$ cat config.mk
export PLATFORM = asap7
export DESIGN_NAME = ex_mem_register
export DESIGN_NICKNAME = d
export VERILOG_FILES = /design/src/rtl/cpu_pkg.sv /design/src/rtl/ccr_unit.sv /design/src/rtl/ex_mem_register.sv
export SDC_FILE = /design/constraint.sdc
export NUM_CORES = 1
export LEC_CHECK = 0
export ABC_CLOCK_PERIOD_IN_PS = 110
export BUFFER_PORTS_ARGS = -buffer_cell BUFx2_ASAP7_75t_R
export CORE_MARGIN = 1
export CORE_UTILIZATION = 49
export CORNER = BC
export DETAILED_ROUTE_END_ITERATION = 6
export PLACE_DENSITY = 0.81
export SLEW_MARGIN = 20
export SYNTH_ARGS = -nofsm -noshare
export SYNTH_HDL_FRONTEND = slang
export SYNTH_SLANG_ARGS = --single-unit
$ cat constraint.sdc
# times in ps, capacitances in fF
create_clock -name clk -period 110 [get_ports clk]
set_input_delay 11 -clock clk [delete_from_list [all_inputs] [get_ports clk]]
set_output_delay 11 -clock clk [all_outputs]
set_load 0.5 [all_outputs]
$ cat src/rtl/cpu_pkg.sv
// Shared CPU definitions: flag bit positions, WB/MEM select encodings, datapath defaults
// and the MEM-stage control bundle.
package cpu_pkg;

  localparam int unsigned CPU_DATA_W = 8;
  localparam int unsigned CPU_REG_AW = 2;
  localparam int unsigned CPU_FLAG_W = 4;

  localparam int unsigned FLAG_Z = 0;
  localparam int unsigned FLAG_N = 1;
  localparam int unsigned FLAG_C = 2;
  localparam int unsigned FLAG_V = 3;

  localparam int unsigned WB_SEL_W  = 3;
  localparam int unsigned MEM_SRC_W = 2;

  typedef enum logic [WB_SEL_W-1:0] {
    WB_ALU   = 3'd0,
    WB_MEM   = 3'd1,
    WB_SP    = 3'd2,
    WB_IMM   = 3'd3,
    WB_PC    = 3'd4,
    WB_STORE = 3'd5
  } wb_sel_e;

  typedef enum logic [MEM_SRC_W-1:0] {
    MEM_SRC_ALU = 2'd0,
    MEM_SRC_SP  = 2'd1,
    MEM_SRC_SPM = 2'd2,
    MEM_SRC_IMM = 2'd3
  } mem_src_e;

  typedef struct packed {
    logic                 reg_write;
    logic                 mem_read;
    logic                 mem_write;
    logic                 stack_push;
    logic                 stack_pop;
    logic [WB_SEL_W-1:0]  wb_sel;
    logic [MEM_SRC_W-1:0] mem_src;
  } mem_ctrl_t;

endpackage

$ cat src/rtl/ccr_unit.sv
// Architectural condition-code register with commit priority logic.
// Optional interrupt shadow copy when FLAG_SHADOW_EN is defined.
module ccr_unit
  import cpu_pkg::*;
#(
  parameter int unsigned FLAG_W = CPU_FLAG_W
) (
  input  logic              clk,
  input  logic              rst_n,
  input  logic              stall,
  input  logic              commit,
  input  logic              restore_flags,
  input  logic [FLAG_W-1:0] restore_value,
  input  logic [FLAG_W-1:0] alu_flags,
  input  logic [FLAG_W-1:0] flags_we,
  input  logic              setc,
  input  logic              clrc,
  input  logic              int_save,
  input  logic              int_restore,
  output logic [FLAG_W-1:0] ccr
);

  logic [FLAG_W-1:0] ccr_q, ccr_d;
  logic [FLAG_W-1:0] upd;

`ifdef FLAG_SHADOW_EN
  logic [FLAG_W-1:0] shadow_q, shadow_d;
`else
  logic unused_shadow_c;
  assign unused_shadow_c = ^{stall, int_save, int_restore};
`endif

  // Commit update: RTI image, else masked ALU flags with CLRC beating SETC on C.
  always_comb begin
    ccr_d = ccr_q;
    upd   = (ccr_q & ~flags_we) | (alu_flags & flags_we);
    if (clrc) begin
      upd[FLAG_C] = 1'b0;
    end else if (setc) begin
      upd[FLAG_C] = 1'b1;
    end
    if (commit) begin
      ccr_d = restore_flags ? restore_value : upd;
    end
`ifdef FLAG_SHADOW_EN
    shadow_d = shadow_q;
    if (!stall) begin
      if (int_restore) begin
        ccr_d = shadow_q;
      end else if (int_save) begin
        shadow_d = ccr_q;
      end
    end
`endif
  end

  always_ff @(posedge clk or negedge rst_n) begin
    if (!rst_n) begin
      ccr_q <= '0;
    end else begin
      ccr_q <= ccr_d;
    end
  end

`ifdef FLAG_SHADOW_EN
  always_ff @(posedge clk or negedge rst_n) begin
    if (!rst_n) begin
      shadow_q <= '0;
    end else begin
      shadow_q <= shadow_d;
    end
  end
`endif

  assign ccr = ccr_q;

endmodule

$ cat src/rtl/ex_mem_register.sv
// EX/MEM pipeline register with stall/flush handling; owns the CCR via ccr_unit.
// Build option: FLAG_SHADOW_EN enables the interrupt flag shadow in ccr_unit.
module ex_mem_register
  import cpu_pkg::*;
#(
  parameter int unsigned DATA_W = CPU_DATA_W,
  parameter int unsigned REG_AW = CPU_REG_AW,
  parameter int unsigned FLAG_W = CPU_FLAG_W
) (
  input  logic                 clk,
  input  logic                 rst_n,
  input  logic                 stall,
  input  logic                 flush,
  input  logic                 ex_valid,
  input  logic                 ex_reg_write,
  input  logic                 ex_mem_read,
  input  logic                 ex_mem_write,
  input  logic                 ex_stack_push,
  input  logic                 ex_stack_pop,
  input  logic [WB_SEL_W-1:0]  ex_wb_sel,
  input  logic [MEM_SRC_W-1:0] ex_mem_src,
  input  logic [REG_AW-1:0]    ex_rd,
  input  logic [DATA_W-1:0]    ex_alu_result,
  input  logic [DATA_W-1:0]    ex_store_data,
  input  logic [DATA_W-1:0]    ex_sp_value,
  input  logic [FLAG_W-1:0]    ex_alu_flags,
  input  logic [FLAG_W-1:0]    ex_flags_we,
  input  logic                 ex_setc,
  input  logic                 ex_clrc,
  input  logic                 ex_restore_flags,
  input  logic [FLAG_W-1:0]    restore_value,
  input  logic                 int_save,
  input  logic                 int_restore,
  output logic                 mem_valid,
  output logic                 mem_reg_write,
  output logic                 mem_mem_read,
  output logic                 mem_mem_write,
  output logic                 mem_stack_push,
  output logic                 mem_stack_pop,
  output logic [WB_SEL_W-1:0]  mem_wb_sel,
  output logic [MEM_SRC_W-1:0] mem_mem_src,
  output logic [REG_AW-1:0]    mem_rd,
  output logic [DATA_W-1:0]    mem_alu_result,
  output logic [DATA_W-1:0]    mem_store_data,
  output logic [DATA_W-1:0]    mem_sp_value,
  output logic [FLAG_W-1:0]    ccr
);

  mem_ctrl_t          ex_ctrl_c;
  mem_ctrl_t          ctrl_q, ctrl_d;
  logic               valid_q, valid_d;
  logic [REG_AW-1:0]  rd_q, rd_d;
  logic [DATA_W-1:0]  alu_q, alu_d;
  logic [DATA_W-1:0]  store_q, store_d;
  logic [DATA_W-1:0]  sp_q, sp_d;
  logic               commit_c;

  assign commit_c  = ex_valid & ~stall & ~flush;
  assign ex_ctrl_c = '{reg_write:  ex_reg_write,
                       mem_read:   ex_mem_read,
                       mem_write:  ex_mem_write,
                       stack_push: ex_stack_push,
                       stack_pop:  ex_stack_pop,
                       wb_sel:     ex_wb_sel,
                       mem_src:    ex_mem_src};

  // Flush inserts a zeroed bubble, stall holds, otherwise capture (controls zeroed when invalid).
  always_comb begin
    valid_d = valid_q;
    ctrl_d  = ctrl_q;
    rd_d    = rd_q;
    alu_d   = alu_q;
    store_d = store_q;
    sp_d    = sp_q;
    if (flush) begin
      valid_d = 1'b0;
      ctrl_d  = '0;
      rd_d    = '0;
      alu_d   = '0;
      store_d = '0;
      sp_d    = '0;
    end else if (!stall) begin
      valid_d = ex_valid;
      ctrl_d  = ex_valid ? ex_ctrl_c : '0;
      rd_d    = ex_valid ? ex_rd : '0;
      alu_d   = ex_alu_result;
      store_d = ex_store_data;
      sp_d    = ex_sp_value;
    end
  end

  always_ff @(posedge clk or negedge rst_n) begin
    if (!rst_n) begin
      valid_q <= 1'b0;
      ctrl_q  <= '0;
      rd_q    <= '0;
      alu_q   <= '0;
      store_q <= '0;
      sp_q    <= '0;
    end else begin
      valid_q <= valid_d;
      ctrl_q  <= ctrl_d;
      rd_q    <= rd_d;
      alu_q   <= alu_d;
      store_q <= store_d;
      sp_q    <= sp_d;
    end
  end

  ccr_unit #(.FLAG_W(FLAG_W)) u_ccr (
    .clk           (clk),
    .rst_n         (rst_n),
    .stall         (stall),
    .commit        (commit_c),
    .restore_flags (ex_restore_flags),
    .restore_value (restore_value),
    .alu_flags     (ex_alu_flags),
    .flags_we      (ex_flags_we),
    .setc          (ex_setc),
    .clrc          (ex_clrc),
    .int_save      (int_save),
    .int_restore   (int_restore),
    .ccr           (ccr)
  );

  assign mem_valid      = valid_q;
  assign mem_reg_write  = ctrl_q.reg_write;
  assign mem_mem_read   = ctrl_q.mem_read;
  assign mem_mem_write  = ctrl_q.mem_write;
  assign mem_stack_push = ctrl_q.stack_push;
  assign mem_stack_pop  = ctrl_q.stack_pop;
  assign mem_wb_sel     = ctrl_q.wb_sel;
  assign mem_mem_src    = ctrl_q.mem_src;
  assign mem_rd         = rd_q;
  assign mem_alu_result = alu_q;
  assign mem_store_data = store_q;
  assign mem_sp_value   = sp_q;

endmodule

Word level (Yosys, flattened, before mapping)
Cells that the tools add are included.
{ "word_totals": {"register_bits": 41, "inputBits": 58, "wordCells": 39} }
{ "op_classes": {"eq_ne": 1, "n_mux": 17, "n_bitwise": 8} }
{ "op_table": {"columns": ["op", "count"], "rows": [
  ["2-to-1 mux 8 bit", 6],
  ["2-to-1 mux 10 bit", 3],
  ["bitwise AND 4 bit", 2],
  ["2-to-1 mux 2 bit", 3],
  ["2-to-1 mux 1 bit", 4],
  ["2-to-1 mux 4 bit", 1],
  ["NOT 4 bit", 1],
  ["OR 4 bit", 1],
  ["bitwise AND 1 bit", 2],
  ["inequality test 2 x 1 -> 1 bit, second input constant", 1],
  ["NOT 1 bit", 2]
]} }

Longest topological paths before layout
Gate-level depths: netlist of the first run.
{ "depth": {"depth_word": 6, "ltp_mapped": 4, "mapped_depth_nobuf": 3} }

Modules after synthesis
Synthesis of the first run repeated with hierarchy kept, for this count alone.
{ "hier_totals": {"cells_unflattened": 223, "hier_area_um2": 30.822} }
{ "modules_own_cells": {"columns": ["module", "n_inst", "cells_each", "area_each_um2"], "rows": [
  ["ex_mem_register", 1, 191, 26.667],
  ["ccr_unit", 1, 32, 4.155]
]} }

Worst setup path before layout of the first run
Ideal clock, no wire load.
{ "synth_path": {"kind": "register to register", "start": "reg u_ccr.ccr_q[2] (netlist: u_ccr.ccr[2])", "end": "reg u_ccr.ccr_q[2] (netlist: u_ccr.ccr[2])", "t_arrival_ps": 86.9, "required_time_ps": 94.6, "setup_slack_ps": 7.7, "path_stages_with_launch": 4, "path_buffers": 0, "period_less_slack_ps": 102.3, "path_cell_list": "DFFASRHQNx1 -> OR2x2 -> AO31x2 -> AOI22x1"} }
{ "synth_between": {"elab_chain_cells": 5} }
{ "synth_lines": {"columns": ["item", "line_no", "text"], "rows": [
  ["start, declared", "ccr_unit.sv:23", "logic [FLAG_W-1:0] ccr_q, ccr_d;"],
  ["start signal, assigned", "ccr_unit.sv:61", "ccr_q <= ccr_d;"],
  ["bitwise AND 4 bit", "ccr_unit.sv:36", "upd = (ccr_q & ~flags_we) | (alu_flags & flags_we);"],
  ["OR 4 bit", "ccr_unit.sv:36", null],
  ["2-to-1 mux 1 bit", "ccr_unit.sv:39", "end else if (setc) begin"],
  ["2-to-1 mux 1 bit", "ccr_unit.sv:37", "if (clrc) begin"],
  ["2-to-1 mux 4 bit", "ccr_unit.sv:43", "ccr_d = restore_flags ? restore_value : upd;"]
]} }
No other way between the ends.
A chain may end at the register's enable or synchronous reset.

Worst setup path in the final report of the first run
{ "layout_path": {"start": "reg ctrl_q, in the netlist mem_stack_pop", "end": "out mem_stack_pop"} }
{ "layout_rtl": {"columns": ["item", "line_no", "text"], "rows": [
  ["start, declared", "ex_mem_register.sv:50", "mem_ctrl_t ctrl_q, ctrl_d;"],
  ["start signal, assigned", "ex_mem_register.sv:102", "ctrl_q <= ctrl_d;"],
  ["end, declared", "ex_mem_register.sv:39", "output logic mem_stack_pop,"]
]} }
No word-level cell between the ends.

==> flow_summary.yaml, run 1 <==
synthesis:
  avgSynthCellArea_um2: 0.1426
  ys_ff_latch: 41
  synth_cells: 208
  yosysSeqAreaShare: 0.5241
  synth.most_common_cell: "AND2x2"
  yosysTopAreaCell: "DFFASRHQNx1"
  synth.area.top_cells: "DFFASRHQNx1 52%, AND2x2 14%, OA21x2 9.3%, INVx1 6.2%, AO32x2 4.4%"
  synth_flop_cell: "DFFASRHQNx1"
  synthTopCellsByCount: "48 x AND2x2, 42 x INVx1, 41 x DFFASRHQNx1"
  ys_types: 23
  yosysWarnings: 1
  synth_top_area_frac: 0.5241
  ys_async_sr_fraction: 1.000
  synth_area_um2: 29.66
timing:
  setup_viol: 44
  tightest_slew_ps: 44.65
  fin_ws_ps: -12.87
  fin_skew_ps: 0
  finalCriticalPeriod_ps: 122.9
  slew_headroom: 0.8605
  slew_viol_final: 0
  timing.fmax_ghz: 8.139
  hold_violations: 0
  timing.hold.ws_ps: 2.067
  finalCritPeriodShare: 1.117
  rsz0062_at_grt: "yes"
clocking:
  cts_root_buffer: "BUFx2"
  cts_made_buffers: 5
  cts_buffer_depth: 2
  clock_latency_ps: 39
  clk_pin_slew_ps: 31
  cts_tree: "built"
  cts.htree.levels: 2
  cts_sinks: 41
pwr:
  ir_drop_mv: 7.027
  p_per_area_nw_per_um2: 23510
  p_leak_nw: 26.79
  fin_total_pwr_mw: 1.147
job:
  max_cap_violations: 0
detailed_routing:
  drt-total-wl_um: 780
  ant_nets: 0
  viasPerCell: 5.604
  drtPass1Iterations: 4
  vias: 2785
  drc: 0
  wl_per_cell_um: 1.569
  first_iter_violations: 16
setup_path:
  end_kind: "output pin"
  crit_path_start_kind: "flip-flop"
  cp.required_ps: 99
  worstPathArrival_ps: 112
  crit_fanout: 2
  critPathKind: "flip-flop to output pin"
  r2r_slack_ps: -6
hold_path:
  hold_class: "input pin to flip-flop"
place:
  gp_congestion: 0.5262
  portBuffers: 96
  hpwlAfterDp_um: 490.6
grt:
  grt_pass1_wl_um: 1206
  grt-ovfl-total: 0
  track_usage: 0.09815
  grt_max_degree: 37
  grt_pass1_vias: 2628
floorplanning:
  coreArea_um2: 58.38
  ios: 99
  dieWidth_um: 9.779
  dieArea_um2: 95.63
  dieHeight_um: 9.779
  rows: 28
  start_util: 0.5080
cells_and_area:
  area_growth_pct: 64.55
  antennaDiodeCount: 0
  fillers: 256
  finalNetCount: 498
  drive_gt1_frac: 0.6780
outcome:
  status: "complete, but fails checks"
  violations: "negative setup slack"
[per-layer routing]
layer	track usage	part of all wire	up-vias	wire length, um
M1	-	-	1072	-
M2	0.1978	0.30	1432	235
M3	0.2022	0.51	223	399
M4	0.02974	0.11	58	87
M7	0	0	-	0
M5	0.05109	0.073	0	57
M6	0	0	0	0
[critical path: stages, from the launching register on]
cell and delay [ps]:
DFFASRHQNx1 46, INVx1 11, BUFx3 13
[layout by cell type (no fill, tap or decap), types with 2 or more instances in the layout]
master	instances
AND2x2	47
AO32x1	2
AO32x2	10
BUFx2	126
BUFx3	66
BUFx6f	9
DFFASRHQNx1	41
INVx1	42
INVx3	2
NAND2x1	10
OA211x2	3
OA21x2	27
OAI22x1	3
OR2x2	2
TIEHIx1	41
[repair_timing]
item / in CTS / in global routing
setup buffers: 9 / 13
hold buffers: 66 / 1
resized for setup: 41 / 4
endpoints found under the hold margin: 82 / 6
pin swaps: 1 / 3
cloned: 0 / 0
endpoints found under the setup margin: 41 / 42
[flip-flops by register name (all words and copies together), names as in the netlist]
signal          count
mem_sp_value        8
mem_stack_push      1
mem_mem_src         2
mem_valid           1
u_ccr.ccr           4
mem_stack_pop       1
mem_mem_write       1
mem_mem_read        1
mem_rd              2
mem_wb_sel          3
mem_alu_result      8
mem_store_data      8
mem_reg_write       1
[final timing paths]
check | start | endpoint | depth (start not counted)
setup / recovery | mem_stack_pop$_DFFE_PN0P_ | mem_stack_pop | 2
hold / removal | flush | mem_valid$_DFFE_PN0P_ | 4
setup reg to reg | u_ccr.ccr[2]$_DFFE_PN0P_ | u_ccr.ccr[2]$_DFFE_PN0P_ | 4
hold reg to reg | mem_valid$_DFFE_PN0P_ | mem_valid$_DFFE_PN0P_ | 2
max in group asynchronous | rst_n | mem_store_data[3]$_DFFE_PN0P_ | 5
min in group asynchronous | rst_n | mem_sp_value[5]$_DFFE_PN0P_ | 5
[per-stage QoR]
| step | utilization | instances | setup TNS (ps) | cell area [um2] | setup slack (ps) |
|---|---|---|---|---|---|
| final | 0.8359 | 497 | -344.1 | 48.80 | -12.87 |
| after global routing | 0.8359 | 497 | -557.0 | 48.80 | -17.47 |
| after detailed placement | 0.6946 | 401 | 0 | 40.55 | 0.2705 |
| after floorplan | - | 248 | 0 | 31.41 | 7.692 |
| after CTS | 0.8119 | 483 | -320.0 | 47.40 | -11.38 |
| after global placement | 0.6946 | 401 | 0 | 40.55 | 1.518 |
[area by class of cell]
class	instances	area, um2	area share
clock inverters	2	0.1458	0.002988
repair buffers	196	15.91	0.3260
tie cells	41	1.793	0.03675
well taps	56	1.633	0.03346
inverters	44	1.983	0.04063
multi-input cells	111	11.20	0.2295
flip-flops and latches	41	15.54	0.3185
clock buffers	6	0.5978	0.01225
[logic make-up after synthesis]
| family | Yosys count | share of synthesized area |
|---|---|---|
| AO/OA/AOI/OAI | 47 | 0.1844 |
| AND/OR/NAND/NOR | 64 | 0.1912 |
| buffers and inverters | 55 | 0.09882 |
| other | 1 | 0.001475 |
| flip-flops | 41 | 0.5241 |
[report_power, final]
group	internal [mW]	switching, mW
clock network	0.134	0.194
logic	0.244	0.152
registers	0.410	0.0146
(Power assumes the default switching activity.)
==> run 2, diff against run 1 <==
--- a/config.mk
+++ b/config.mk
@@ -5,13 +5,13 @@
 export SDC_FILE = /design/constraint.sdc
 export NUM_CORES = 1
 export LEC_CHECK = 0
-export ABC_CLOCK_PERIOD_IN_PS = 110
+export ABC_CLOCK_PERIOD_IN_PS = 150
 export BUFFER_PORTS_ARGS = -buffer_cell BUFx2_ASAP7_75t_R
 export CORE_MARGIN = 1
-export CORE_UTILIZATION = 49
+export CORE_UTILIZATION = 53
 export CORNER = BC
 export DETAILED_ROUTE_END_ITERATION = 6
-export PLACE_DENSITY = 0.81
+export PLACE_DENSITY = 0.87
 export SLEW_MARGIN = 20
 export SYNTH_ARGS = -nofsm -noshare
 export SYNTH_HDL_FRONTEND = slang
==> constraint.sdc (replaced) <==
# times in ps, capacitances in fF
create_clock -name clk -period 150 [get_ports clk]
set_input_delay 15 -clock clk [delete_from_list [all_inputs] [get_ports clk]]
set_output_delay 15 -clock clk [all_outputs]
set_load 0.5 [all_outputs]
==> flow_summary.yaml, run 2 (same netlist as run 1, synthesis figures left out) <==
cells_and_area:
  drive_gt1_frac: 0.6459
  fillers: 251
  final_common_cell: "BUFx2"
  final_area_um2: 44.21
  area_growth_pct: 49.06
  finalNetCount: 459
  final_cell_mix: "159 x BUFx2, 48 x AND2x2, 42 x INVx1, 41 x DFFASRHQNx1, 41 x TIEHIx1"
  antennaDiodeCount: 0
clocking:
  cts_tree: "built"
  cts.htree.levels: 2
  clk_pin_slew_ps: 25
  cts_made_buffers: 5
  cts_buffer_depth: 2
  cts_root_buffer: "BUFx2"
  cts_sinks: 41
  clock_latency_ps: 38
hold_path:
  hold_class: "input pin to flip-flop"
detailed_routing:
  viasPerCell: 5.620
  ant_nets: 0
  drc: 0
  drt-total-wl_um: 688
  drtPass1Iterations: 4
  first_iter_violations: 39
  wl_per_cell_um: 1.512
  vias: 2557
place:
  hpwlAfterDp_um: 470.2
  portBuffers: 96
  place_area_um2: 39.44
  gp_congestion: 0.5198
  pre_cts_ws_ps: 31.09
pwr:
  p_leak_nw: 22.26
  fin_total_pwr_mw: 0.7487
  p_per_area_nw_per_um2: 16940
  ir_drop_mv: 4.669
setup_path:
  worstPathArrival_ps: 113
  crit_path_start_kind: "flip-flop"
  crit_fanout: 3
  end_kind: "output pin"
  slowest_delay_ps: 52
  slowest_stage: "DFFASRHQNx1"
  path_cells: "INVx1 -> BUFx2"
  cp.required_ps: 135
  critPathKind: "flip-flop to output pin"
outcome:
  status: "finished clean"
floorplanning:
  dieArea_um2: 89.87
  start_util: 0.5459
  coreArea_um2: 54.33
  dieHeight_um: 9.480
  rows: 27
  ios: 99
  dieWidth_um: 9.480
grt:
  track_usage: 0.09538
  grt-ovfl-total: 0
  grt_max_degree: 42
  grt_use_m4: 0.03583
  grt_use_m3: 0.2147
  grt_pass1_wl_um: 1094
  busiest_layer: "M3"
  grtUsagem2: 0.1651
  grt_pass1_vias: 2563
job:
  max_cap_violations: 0
timing:
  timing.fmax_ghz: 7.818
  slew_viol_final: 0
  fin_ws_ps: 22.10
  timing.hold.ws_ps: 2.530
  setup_viol: 0
  hold_violations: 0
  finalCriticalPeriod_ps: 127.9
  rsz0062_at_grt: "no"
  tightest_slew_ps: 132.7
  fin_tns_setup_ps: 0
  finalCritPeriodShare: 0.8527
  slew_headroom: 0.5852
  fin_skew_ps: 0
-- run 2: path summary, 6_finish.rpt --
kind	depth (start not counted)	slack [ps]	to	start
max in group asynchronous	2	113	mem_sp_value[2]$_DFFE_PN0P_	rst_n
min reg2reg	1	42	u_ccr.ccr[2]$_DFFE_PN0P_	u_ccr.ccr[2]$_DFFE_PN0P_
min	3	3	mem_alu_result[4]$_DFFE_PN0P_	ex_alu_result[4]
max	2	22	ccr[2]	u_ccr.ccr[2]$_DFFE_PN0P_
max reg2reg	3	42	u_ccr.ccr[2]$_DFFE_PN0P_	u_ccr.ccr[2]$_DFFE_PN0P_
min in group asynchronous	2	8	mem_alu_result[3]$_DFFE_PN0P_	rst_n
-- run 2: area by class of cell --
cell class / instances / area [um2] / share of cell area
sequential: 41 / 15.54 / 0.3516
timing repair buffer: 157 / 11.56 / 0.2615
multi-input combinational: 111 / 11.14 / 0.2520
inverter: 44 / 1.983 / 0.04485
tie: 41 / 1.793 / 0.04057
tap: 54 / 1.575 / 0.03562
clock buffer: 7 / 0.6124 / 0.01385
-- run 2: per-layer routing --
metal / wire, um / up-vias
M3: 374 / 176
M2: 195 / 1324
M1: - / 993
M4: 70 / 64
M7: 0 / -
M6: 0 / 0
M5: 49 / 0
-- run 2: through the flow --
| stage | std cells | util |
|---|---|---|
| floorplan | 248 | - |
| finish | 455 | 0.8137 |
| global placement | 391 | 0.7260 |
| detailed placement | 391 | 0.7260 |
| CTS | 440 | 0.7936 |
| global route | 455 | 0.8137 |
-- run 2: critical path: cells and delay by family (launching register included) --
family / cells / cell delay, ps
flops: 1 / 52
buf+inv: 2 / 22
-- run 2: repair_timing --
| item | CTS | global route |
|---|---|---|
| hold endpoints to repair | 29 | 15 |
| setup endpoints to repair | 0 | 0 |
| hold buffers | 42 | 15 |
| setup buffers | 0 | 0 |
| resized for setup | 0 | 0 |
-- run 2: power by group --
part / internal (mW) / switching, mW / leakage (nW)
clock network: 0.0836 / 0.126 / 0.413
registers: 0.301 / 0.0131 / 4.36
logic: 0.130 / 0.0956 / 17.5
total: 0.514 / 0.235 / 22.3
==> run 3, diff against run 2 <==
--- a/config.mk
+++ b/config.mk
@@ -6,7 +6,7 @@
 export NUM_CORES = 1
 export LEC_CHECK = 0
 export ABC_CLOCK_PERIOD_IN_PS = 150
-export BUFFER_PORTS_ARGS = -buffer_cell BUFx2_ASAP7_75t_R
+export BUFFER_PORTS_ARGS = -buffer_cell BUFx3_ASAP7_75t_R
 export CORE_MARGIN = 1
 export CORE_UTILIZATION = 53
 export CORNER = BC
==> flow_summary.yaml, run 3 (same netlist as run 1, synthesis figures left out) <==
outcome:
  status: "finished clean"
clocking:
  clk_pin_slew_ps: 27
  clock_latency_ps: 38
  cts_root_buffer: "BUFx2"
  cts_buffer_depth: 2
  cts_tree: "built"
  cts_setup_buffers: 0
  cts.htree.levels: 2
  cts_sinks: 41
  cts_made_buffers: 5
setup_path:
  cp.required_ps: 135
  r2r_slack_ps: 29
  critPathKind: "flip-flop to output pin"
  crit_fanout: 3
  end_kind: "output pin"
  worstPathArrival_ps: 114
  r2r_cells: 4
  crit_path_start_kind: "flip-flop"
  slowest_delay_ps: 52
  slowest_stage: "DFFASRHQNx1"
  path_cells: "INVx1 -> BUFx3"
  reg2reg_from: "u_ccr.ccr[2]$_DFFE_PN0P_"
  rr_endpoint: "u_ccr.ccr[2]$_DFFE_PN0P_"
cells_and_area:
  layout.cells.non_filler: 461
  finalNetCount: 464
  area_growth_pct: 54.67
  final_common_cell: "BUFx3"
  drive_gt1_frac: 0.6511
  antennaDiodeCount: 0
  final_cell_mix: "99 x BUFx3, 71 x BUFx2, 48 x AND2x2, 42 x INVx1"
  fillers: 253
timing:
  setup_viol: 0
  tightest_slew_ps: 65.98
  slew_viol_final: 0
  timing.hold.ws_ps: 1.296
  fin_ws_ps: 20.87
  slew_headroom: 0.7938
  rsz0062_at_grt: "no"
  fin_tns_setup_ps: 0
  hold_violations: 0
  timing.fmax_ghz: 7.744
  finalCriticalPeriod_ps: 129.1
  finalCritPeriodShare: 0.8608
  fin_skew_ps: 0
place:
  hpwlAfterDp_um: 463.9
  gp_congestion: 0.5182
  portBuffers: 96
  pre_cts_ws_ps: 19.93
  dp_cells: 390
detailed_routing:
  drtPass1Iterations: 3
  viasPerCell: 5.540
  ant_nets: 0
  wl_per_cell_um: 1.544
  drt-total-wl_um: 712
  first_iter_violations: 35
  drc: 0
  vias: 2554
grt:
  track_usage: 0.09989
  grt_pass1_vias: 2638
  grt_pass1_wl_um: 1127
  grt_max_degree: 37
  grt-ovfl-total: 0
floorplanning:
  coreArea_um2: 54.33
  dieArea_um2: 89.87
  dieWidth_um: 9.480
  start_util: 0.5459
  dieHeight_um: 9.480
  rows: 27
  ios: 99
job:
  max_cap_violations: 0
pwr:
  ir_drop_mv: 4.530
  p_leak_nw: 24.62
  p_per_area_nw_per_um2: 16690
hold_path:
  hold_class: "input pin to async pin"
run 3: cell count changes in the layout (fill, tap and decap cells not counted):
cell and delta:
BUFx3 +96, BUFx2 -88, BUFx6f -1, BUFx8 -1
run 3: through the flow:
stage                       util  area, um2  power [mW]
after floorplan                -      31.41      0.4289
after global placement    0.7491      40.69      0.5263
after detailed placement  0.7491      40.69      0.5290
after CTS                 0.8349      45.36      0.7604
after global routing      0.8443      45.87      0.7898
final                     0.8443      45.87      0.7654
run 3: repair_timing:
item,4_1_cts,5_1_grt
hold buffers,56,7
hold endpoints to repair,75,7
resized for setup,0,0
run 3: worst max-delay path by stage:
stage | slack [ps] | cells past startpoint | from | to
2_1_floorplan | 48 | 3 | u_ccr.ccr[2]$_DFFE_PN0P_ | u_ccr.ccr[2]$_DFFE_PN0P_
3_3_place_gp | 20 | 5 | stall | mem_sp_value[0]$_DFFE_PN0P_
3_5_place_dp | 20 | 5 | stall | mem_alu_result[5]$_DFFE_PN0P_
4_1_cts | 21 | 2 | u_ccr.ccr[2]$_DFFE_PN0P_ | ccr[2]
5_1_grt | 15 | 2 | u_ccr.ccr[2]$_DFFE_PN0P_ | ccr[2]
6_report | 21 | 2 | u_ccr.ccr[2]$_DFFE_PN0P_ | ccr[2]
run 3: cell type report:
| type | instances | area, um2 | area share |
|---|---|---|---|
| Inverter | 44 | 1.983 | 0.04323 |
| Tie cell | 41 | 1.793 | 0.03910 |
| Clock buffer | 8 | 0.5832 | 0.01271 |
| Sequential cell | 41 | 15.54 | 0.3388 |
| Timing Repair Buffer | 162 | 13.25 | 0.2889 |
| Tap cell | 54 | 1.575 | 0.03433 |
| Multi-Input combinational cell | 111 | 11.14 | 0.2428 |
run 3: layer usage:
layer  up-vias  track usage  wire length [um]
M2        1307       0.1769               205
M1        1004            -                 -
M4          64      0.03537                80
M7           -            0                 0
M3         177       0.2225               374
M5           2      0.05278                51
M6           0            0                 0
run 3: report_power, final:
group | internal [mW] | switching (mW) | leakage [nW] | total [mW]
logic | 0.153 | 0.0993 | 19.9 | 0.253
clock network | 0.0705 | 0.129 | 0.348 | 0.200
registers | 0.300 | 0.0126 | 4.36 | 0.313
total | 0.524 | 0.241 | 24.6 | 0.765
run 3: worst max-delay path: cells and delay by family, from the launching register on:
kind,cells,cell delay (ps)
DFF,1,52
buffers and inverters,2,23
